File: config.mk
export PLATFORM = ihp-sg13g2
export DESIGN_NAME = switchbox_config_loader_flat
export DESIGN_NICKNAME = d
export VERILOG_FILES = /design/src/rtl/switchbox_config_loader_pkg.sv /design/src/rtl/switchbox_config_loader_if.sv /design/src/rtl/switchbox_config_loader_word_counter.sv /design/src/rtl/switchbox_config_loader.sv /design/src/flat_wrapper.sv
export SDC_FILE = /design/constraint.sdc
export NUM_CORES = 2
export LEC_CHECK = 0
export BUFFER_PORTS_ARGS = -buffer_cell sg13g2_buf_2
export CAP_MARGIN = 20
export CORE_MARGIN = 20
export CORE_UTILIZATION = 25
export DETAILED_ROUTE_END_ITERATION = 10
export GPL_TIMING_DRIVEN = 0
export RECOVER_POWER = 25
export SYNTH_ARGS = -nofsm -noshare
export SYNTH_HDL_FRONTEND = slang
export SYNTH_HIERARCHICAL = 1
export SYNTH_SLANG_ARGS = --single-unit
File: constraint.sdc
create_clock -name clock -period 1.65 [get_ports clock]
set_input_delay 0.33 -clock clock [delete_from_list [all_inputs] [get_ports clock]]
set_output_delay 0.33 -clock clock [all_outputs]
set_load 0.02 [all_outputs]
File: src/rtl/switchbox_config_loader_pkg.sv
`default_nettype none
// ============================================================================
// Module      : switchbox_config_pkg
// Description : Shared types, defaults and helpers for the switch box
//               configuration loader. The readback state exists only when
//               SWITCHBOX_CONFIG_LOADER_READBACK_EN is defined.
// Revision    : 1.0 - initial release
// ============================================================================
package switchbox_config_pkg;

    localparam int DEF_CONFIG_WIDTH = 384;
    localparam int DEF_WORD_WIDTH   = 32;

    // Loader state encoding
    typedef logic [1:0] state_t;
    localparam state_t S_IDLE     = 2'd0;
    localparam state_t S_LOAD     = 2'd1;
    localparam state_t S_CHECK    = 2'd2;
`ifdef SWITCHBOX_CONFIG_LOADER_READBACK_EN
    localparam state_t S_READBACK = 2'd3;
`endif

    // Data words per frame: enough words to cover every config bit
    function automatic int calc_num_words(input int config_width, input int word_width);
        return (config_width + word_width - 1) / word_width;
    endfunction

endpackage
`default_nettype wire

File: src/rtl/switchbox_config_loader_if.sv
`default_nettype none
// ============================================================================
// Module      : switchbox_config_loader_if
// Description : Configuration stream from the tile distributor to a loader:
//               frame start pulse plus a valid/ready word channel.
// Revision    : 1.0 - initial release
// ============================================================================
interface switchbox_config_loader_if
    import switchbox_config_pkg::*;
#(
    parameter int WORD_WIDTH = DEF_WORD_WIDTH
);
    logic                  load_start;
    logic [WORD_WIDTH-1:0] data_in;
    logic                  data_valid;
    logic                  data_ready;

    modport master (output load_start, output data_in, output data_valid, input  data_ready);
    modport slave  (input  load_start, input  data_in, input  data_valid, output data_ready);
endinterface
`default_nettype wire

File: src/rtl/switchbox_config_loader_word_counter.sv
`default_nettype none
// ============================================================================
// Module      : config_word_counter
// Description : Loadable, clearable up-counter with terminal-count flag.
//               Clear has priority over load, load over increment.
// Revision    : 1.0 - initial release
// ============================================================================
module config_word_counter #(
    parameter int WIDTH    = 4,
    parameter int TERMINAL = 12
) (
    input  wire              clock,
    input  wire              reset,
    input  wire              clear,
    input  wire              load,
    input  wire  [WIDTH-1:0] load_value,
    input  wire              inc,
    output logic [WIDTH-1:0] count,
    output logic             tc
);
    logic [WIDTH-1:0] r_count;

    // Counter register with clear/load/increment priority
    always_ff @(posedge clock) begin
        if (reset || clear) begin
            r_count <= '0;
        end else if (load) begin
            r_count <= load_value;
        end else if (inc) begin
            r_count <= r_count + 1'b1;
        end
    end

    assign count = r_count;
    assign tc    = (r_count == WIDTH'(TERMINAL));
endmodule
`default_nettype wire

File: src/rtl/switchbox_config_loader.sv
`default_nettype none
// ============================================================================
// Module      : switchbox_config_loader
// Description : Assembles a switch box configuration frame from a word
//               stream into a shadow register, verifies the trailing XOR
//               checksum word and commits the frame atomically to config_out.
//               Optional readback streams config_out back out when
//               SWITCHBOX_CONFIG_LOADER_READBACK_EN is defined.
// Revision    : 1.0 - initial release
// ============================================================================
module switchbox_config_loader
    import switchbox_config_pkg::*;
#(
    parameter int CONFIG_WIDTH = DEF_CONFIG_WIDTH,
    parameter int WORD_WIDTH   = DEF_WORD_WIDTH
) (
    input  wire                     clock,
    input  wire                     reset,
    switchbox_config_loader_if.slave cfg_if,
    output logic [CONFIG_WIDTH-1:0] config_out,
    output logic                    busy,
    output logic                    done,
    output logic                    error
`ifdef SWITCHBOX_CONFIG_LOADER_READBACK_EN
    ,
    input  wire                     rb_start,
    output logic [WORD_WIDTH-1:0]   rb_data,
    output logic                    rb_valid,
    input  wire                     rb_ready
`endif
);
    localparam int NUM_WORDS = calc_num_words(CONFIG_WIDTH, WORD_WIDTH);
    localparam int CNT_W     = $clog2(NUM_WORDS + 1);

    state_t                  r_state;
    logic [CONFIG_WIDTH-1:0] r_shadow;
    logic [CONFIG_WIDTH-1:0] r_config;
    logic [WORD_WIDTH-1:0]   r_csum;
    logic [WORD_WIDTH-1:0]   r_csum_word;
    logic                    r_done;
    logic                    r_error;

    logic [CNT_W-1:0]        w_count;
    logic                    w_tc;
    logic                    w_start_load;
    logic                    w_word_acc;
    logic                    w_rb_begin;
    logic                    w_rb_acc;

    // load_start is honoured only in IDLE and LOAD; it wins over a same-cycle word
    assign w_start_load = cfg_if.load_start && ((r_state == S_IDLE) || (r_state == S_LOAD));
    assign w_word_acc   = (r_state == S_LOAD) && !cfg_if.load_start && cfg_if.data_valid;

`ifdef SWITCHBOX_CONFIG_LOADER_READBACK_EN
    localparam int PAD_W = NUM_WORDS * WORD_WIDTH;
    logic [PAD_W-1:0] w_cfg_pad;
    logic [CNT_W-1:0] w_rb_idx;

    assign w_rb_begin = rb_start && (r_state == S_IDLE) && !cfg_if.load_start;
    assign rb_valid   = (r_state == S_READBACK) && !w_tc;
    assign w_rb_acc   = rb_valid && rb_ready;
    // Zero-extension makes unused bits of the last word read back as 0
    assign w_cfg_pad  = PAD_W'(r_config);
    assign w_rb_idx   = w_tc ? '0 : w_count;
    assign rb_data    = w_cfg_pad[w_rb_idx*WORD_WIDTH +: WORD_WIDTH];
`else
    assign w_rb_begin = 1'b0;
    assign w_rb_acc   = 1'b0;
`endif

    // Shared word index: data words during LOAD, output words during readback
    config_word_counter #(
        .WIDTH    (CNT_W),
        .TERMINAL (NUM_WORDS)
    ) u_word_counter (
        .clock      (clock),
        .reset      (reset),
        .clear      (w_start_load || w_rb_begin),
        .load       (1'b0),
        .load_value ('0),
        .inc        ((w_word_acc && !w_tc) || w_rb_acc),
        .count      (w_count),
        .tc         (w_tc)
    );

    // Control FSM, checksum accumulation and atomic commit
    always_ff @(posedge clock) begin
        if (reset) begin
            r_state     <= S_IDLE;
            r_config    <= '0;
            r_csum      <= '0;
            r_csum_word <= '0;
            r_done      <= 1'b0;
            r_error     <= 1'b0;
        end else begin
            r_done <= 1'b0;
            case (r_state)
                S_IDLE: begin
                    if (w_start_load) begin
                        r_state <= S_LOAD;
                        r_csum  <= '0;
                        r_error <= 1'b0;
`ifdef SWITCHBOX_CONFIG_LOADER_READBACK_EN
                    end else if (w_rb_begin) begin
                        r_state <= S_READBACK;
`endif
                    end
                end
                S_LOAD: begin
                    if (w_start_load) begin
                        r_csum  <= '0;
                        r_error <= 1'b0;
                    end else if (w_word_acc) begin
                        if (w_tc) begin
                            r_csum_word <= cfg_if.data_in;
                            r_state     <= S_CHECK;
                        end else begin
                            r_csum <= r_csum ^ cfg_if.data_in;
                        end
                    end
                end
                S_CHECK: begin
                    if (r_csum == r_csum_word) begin
                        r_config <= r_shadow;
                        r_done   <= 1'b1;
                    end else begin
                        r_error  <= 1'b1;
                    end
                    r_state <= S_IDLE;
                end
`ifdef SWITCHBOX_CONFIG_LOADER_READBACK_EN
                S_READBACK: begin
                    if (w_tc) begin
                        r_state <= S_IDLE;
                    end
                end
`endif
                default: r_state <= S_IDLE;
            endcase
        end
    end

    // Shadow assembly: word k lands at bits [k*WORD_WIDTH +: WORD_WIDTH];
    // bits of a partial last word beyond CONFIG_WIDTH are simply not stored
    always_ff @(posedge clock) begin
        if (reset) begin
            r_shadow <= '0;
        end else if (w_word_acc && !w_tc) begin
            for (int b = 0; b < CONFIG_WIDTH; b++) begin
                if ((b / WORD_WIDTH) == int'(w_count)) begin
                    r_shadow[b] <= cfg_if.data_in[b % WORD_WIDTH];
                end
            end
        end
    end

    assign cfg_if.data_ready = (r_state == S_LOAD);
    assign config_out        = r_config;
    assign done              = r_done;
    assign error             = r_error;
`ifdef SWITCHBOX_CONFIG_LOADER_READBACK_EN
    assign busy = (r_state == S_LOAD) || (r_state == S_CHECK) || (r_state == S_READBACK);
`else
    assign busy = (r_state == S_LOAD) || (r_state == S_CHECK);
`endif
endmodule
`default_nettype wire

File: src/flat_wrapper.sv
// flat-port wrapper written by rule: the top's interface ports become plain ports
module switchbox_config_loader_flat import switchbox_config_pkg::*;
#(
    parameter int CONFIG_WIDTH = DEF_CONFIG_WIDTH,
    parameter int WORD_WIDTH   = DEF_WORD_WIDTH
)
  (clock, reset, config_out, busy, done, error, cfg_if_load_start, cfg_if_data_in, cfg_if_data_valid, cfg_if_data_ready);
  switchbox_config_loader_if #(.WORD_WIDTH(WORD_WIDTH)) cfg_if_i ();
  input  wire clock;
  input  wire reset;
  output logic [CONFIG_WIDTH-1:0] config_out;
  output logic busy;
  output logic done;
  output logic error;
  input wire logic [$bits(cfg_if_i.load_start)-1:0] cfg_if_load_start;
  input wire logic [$bits(cfg_if_i.data_in)-1:0] cfg_if_data_in;
  input wire logic [$bits(cfg_if_i.data_valid)-1:0] cfg_if_data_valid;
  output wire logic [$bits(cfg_if_i.data_ready)-1:0] cfg_if_data_ready;
  assign cfg_if_i.load_start = cfg_if_load_start;
  assign cfg_if_i.data_in = cfg_if_data_in;
  assign cfg_if_i.data_valid = cfg_if_data_valid;
  assign cfg_if_data_ready = cfg_if_i.data_ready;
  switchbox_config_loader #(.CONFIG_WIDTH(CONFIG_WIDTH), .WORD_WIDTH(WORD_WIDTH)) u_core (.clock(clock), .reset(reset), .cfg_if(cfg_if_i), .config_out(config_out), .busy(busy), .done(done), .error(error));
endmodule
# == Yosys cells after proc, flatten, opt, wreduce, memory -nomap -nowiden ==
# Cells that the tools add are included.
# totals
reg_bits,840
input_bits,36
output_inout_bits,388
word_cells,92
# op_classes
n_reduce_logical,32
n_eq_ne,23
muxes,14
add_sub_neg,1
bitwise,3
# op_table
cell,count
$mux 32,4
$pmux 32 s2,1
$eq 32x32->1,1
$eq 4x4->1 const A,8
$xor 32x32->32,1
$reduce_and 2->1,13
$reduce_and 4->1,3
$eq 3x4->1 const A,2
$mux 2,4
$ne 2x1->1 const B,4
$add 4x1->4 const B,1
$eq 2x4->1 const A,1
$eq 4x4->1 const B,1
$logic_and 1x1->1,4
$logic_not 4->1,1
$ne 2x2->1 const B,2
$pmux 2 s2,1
$reduce_bool 2->1,2
$reduce_or 2->1,2
$logic_or 1x1->1,3
$mux 1,3
$ne 3x1->1 const B,1
$ne 3x3->1 const B,1
$reduce_and 3->1,1
6 further kinds,8

# == Longest topological paths before layout ==
# logic_depth
depth_word,6
mapped_depth,10
mapped_depth_nobuf,6

# == By module ==
# The synthesis kept the hierarchy.
# by_module_without_submodules
module,seq_area_each_um2,area_each_um2,cells_each,n_inst
switchbox_config_loader,40954.6,73044.1,3798,1
config_word_counter,196.0,402.8,26,1

# == Least setup slack after synthesis ==
# No wires, ideal clock.
# synth_timing
kind,input port to flip-flop
start,input port cfg_if_load_start
end,register u_core.r_shadow[37]
path_buffers,4
required_time_ps,1522
arrival_time_ps,1211
setup_time_ps,128
path_stages,9
slack_ps,311
cell_sequence,nand2b_1 buf_1 nor4_2 buf_8 and3_2 buf_8 buf_16 nand2_1 a21oi_2
# synth_between
elab_chain_len,5
# synth_lines
element,line,rtl
start: declaration,flat_wrapper.sv:15,input wire logic [$bits(cfg_if_i.load_start)-1:0] cfg_if_load_start;
$logic_not 1->1,switchbox_config_loader.sv:52,assign w_word_acc = (r_state == S_LOAD) && !cfg_if.load_start && cfg_if.data_valid;
$logic_and 1x1->1 (2 in series),switchbox_config_loader.sv:52,
$logic_and 1x1->1,switchbox_config_loader.sv:148,end else if (w_word_acc && !w_tc) begin
$reduce_and 2->1 (no line),--,
end signal: indexed assignment,switchbox_config_loader.sv:151,r_shadow[b] <= cfg_if.data_in[b % WORD_WIDTH];
end: declaration,switchbox_config_loader.sv:36,logic [CONFIG_WIDTH-1:0] r_shadow;
# No other way between the ends.
# A chain may end at the register's enable or synchronous reset.

# == Worst setup path after layout ==
# layout_timing
start,input port cfg_if_load_start
end,register u_core.r_shadow[150]
# The elaborated chain is that of the path after synthesis.

==> impl_metrics.csv <==
group,metric,value,unit
global_routing,gr-total-overflow,0,
cells_and_area,final_cell_mix,"tiehi (840), dfrbpq_1 (826), nand2_1 (801)",
global_routing,antenna_found_initial,10,
setup_path,crit_buf_inv,8,
pwr,p_leak,12.8,uW
sta,fin_worst_hold_slack,0.216,ns
global_routing,grt_max_degree,17,
sta,skew,0.0328,ns
route,wl,217,mm
cells_and_area,stdcell_area,95700,um^2
sta,max_freq,577,MHz
logic_synthesis,yosysWarningCount,5,
logic_synthesis,yosys.area_share.simple,0.189,
clocking,ctsHoldBuffers,0,
sta,rsz0062_at_grt,"yes",
logic_synthesis,mappedNetlistArea,73400,um^2
route,drt_pass1_iterations,5,
global_routing,grt_pass1_vias,31432,
clocking,cts_buffers,123,
pwr,power_density,491,nW/um^2
worst_hold_path,min-delay-path-class,"primary input to flip-flop",
route,wl_metal3,105,mm
setup_path,slowest_stage,"nor4_2",
sta,slew_violations,0,
sta,fin_ws,-0.0843,ns
sta,finalSetupTns,-11.81,ns
setup_path,worstPathRequired,1.91,ns
floorplan,core,291000,um^2
route,wire_per_inst,38.9,um
sta,finalHoldViolations,0,
clocking,root_buffer,"buf_16",
setup_path,crit_family,"buffers and inverters",
setup_path,crit_top_cell,"buf_8",
pwr,peakVddDrop,15.2,mV
route,drc,0,
outcome,outcome,"complete, but fails checks",
logic_synthesis,yosysUniqueCellTypes,30,
sta,worst_slew_pin_slew,0.767,ns
setup_path,critical_path_arrival,1.99,ns
setup_path,max_stage_delay,0.33,ns
logic_synthesis,synthXorXnorAreaFrac,0.0134,
logic_synthesis,synth_compound_area_frac,0.0641,
clocking,clockBufferDepth,3,
sta,setup_viol,342,
logic_synthesis,synth_area_leaders,"dfrbpq_1 (56%), nor2b_1 (9.6%), mux2_1 (9.5%)",
clocking,h-tree-depth,4,
sta,drv_fanout,3,
route,dr_wl_metal4,6.74,mm
global_routing,grt_pass1_wl,292,mm
placed_design,place_area,85200,um^2
placed_design,io_buffers,391,
clocking,clock-sinks,840,
logic_synthesis,ys_seq_area_frac,0.560,
logic_synthesis,avgSynthCellArea,19.2,um^2
clocking,clkTransAtPathRegs,0.03,ns
setup_path,crit_path_end_kind,"flip-flop",
floorplan,die_x,582,um
placed_design,dpl_worst_slack,-1.10,ns
placed_design,gp_congestion,0.500,
setup_path,cp_max_fo,8,
route,drt-vias-per-instance,5.43,
floorplan,nWellTaps,0,
route,vias,30263,
pwr,p_total,47000,uW
global_routing,grt_use_total,0.0806,
floorplan,start_util,0.253,
floorplan,ios,424,
cells_and_area,final_common_cell,"tiehi",
floorplan,die_y,582,um
outcome,violations,"max-fanout violations, negative setup slack",
logic_synthesis,synth_comb_area_leader,"simple AND/OR/NAND/NOR gates",
sta,maxSlewHeadroom,0.694,
flow_run,cap_violations,0,
cells_and_area,fin_nets,5598,
setup_path,critPathLaunchType,"primary input",
sta,fin_crit_sh,1.05,
floorplan,die_area,339000,um^2
route,wl_metal2,105,mm
route,ant_nets,0,
setup_path,cp_cell_sequence,"buf_2, nand2b_1, buf_1, nor4_2, buf_8, buf_2, buf_8, and2_1, buf_8, buf_4, buf_8, nand2_1, a21oi_1",
setup_path,crit_type,"primary input to flip-flop",
placed_design,hpwlAfterDp,167,mm
cells_and_area,syn_to_final_growth,30.3,%
route,first_iter_violations,1690,
sta,min_period,1.73,ns
logic_synthesis,synth_top_area_frac,0.560,
logic_synthesis,netlist_instances,3824,
logic_synthesis,synth.largest_area_cell,"dfrbpq_1",
clocking,cts_tree,"built",
logic_synthesis,synthFlopType,"dfrbpq_1",
logic_synthesis,yosys-mux-area-fraction,0.0949,
cells_and_area,drive_gt1_frac,0.160,
clocking,clock_latency,0.39,ns
logic_synthesis,ys_ff_latch,840,
floorplan,fp-row-count,142,
## sequential cells by signal, indices dropped and copies added (netlist names)
name                         cells
u_core/config_out              384
u_core/error                     1
u_core/u_word_counter/count      4
u_core/r_shadow                384
u_core/r_csum                   32
u_core/done                      1
u_core/r_state                   2
u_core/r_csum_word              32
## final timing paths
| path | start | end | slack (ns) | cells past startpoint |
|---|---|---|---|---|
| setup reg to reg | u_core/r_csum[2] | u_core/config_out[117] | -0.07 | 12 |
| hold / removal | cfg_if_load_start | u_core/r_state[0] | 0.22 | 3 |
| hold reg to reg | u_core/r_shadow[145] | u_core/r_shadow[145] | 0.29 | 2 |
| setup / recovery | cfg_if_load_start | u_core/r_shadow[150] | -0.08 | 13 |
## through the flow
stage          utilization  cells
2_1_floorplan            -   4668
3_3_place_gp         0.286   5059
3_5_place_dp         0.293   5351
4_1_cts              0.326   5550
5_1_grt              0.329   5569
6_report             0.329   5573
## metal layers
metal / share of wire / track usage / up-vias
Metal5: 0.00097 / 0.000159 / -
Metal4: 0.031 / 0.00255 / 13
Metal3: 0.48 / 0.143 / 609
Metal2: 0.49 / 0.180 / 13994
Metal1: - / - / 15647
## power breakdown
part | switching, uW | total, uW | internal, uW
Sequential | 33.9 | 27700 | 27700
Clock | 6340 | 17800 | 11400
Combinational | 1220 | 1510 | 286
Total | 7590 | 47000 | 39400
## synthesized netlist by cell type (7+ instances only)
master	n
nor2b_1	774
a21oi_2	102
buf_16	54
buf_8	42
buf_4	24
dfrbpq_1	840
nand2_1	840
buf_1	209
a21oi_1	318
mux2_1	384
xor2_1	65
nor4_1	9
nor2_1	36
nand3_1	7
buf_2	40
o21ai_1	38
## repair_timing
| action | 4_1_cts | 5_1_grt |
|---|---|---|
| setup endpoints to repair | 746 | 660 |
| setup buffers | 81 | 48 |
| cloned | 0 | 0 |
| pin swaps | 20 | 39 |
| gates resized for setup | 343 | 232 |
## logic make-up after synthesis
group	count (synthesis)
and+or+nand+nor	1697
DFF	840
AOI/OAI and AO/OA	458
muxes	384
buffers and inverters	374
xor gates and xnor gates	68
other	3
## worst min-delay path: stages
cell and delay (ns):
buf_2 0.09, o21ai_1 0.10, nor3_1 0.04
## cell type report
class	instances	area [um^2]
multi-input cells	2607	27000
clock buffers	130	5900
fillers	18585	195000
plain buffers	340	4820
flip-flops and latches	840	41200
inverters	5	32.7
clock inverters	2	12.7
tie cells	847	6150
diodes	4	21.8
repair buffers	798	10600
(Power assumes the default switching activity.)
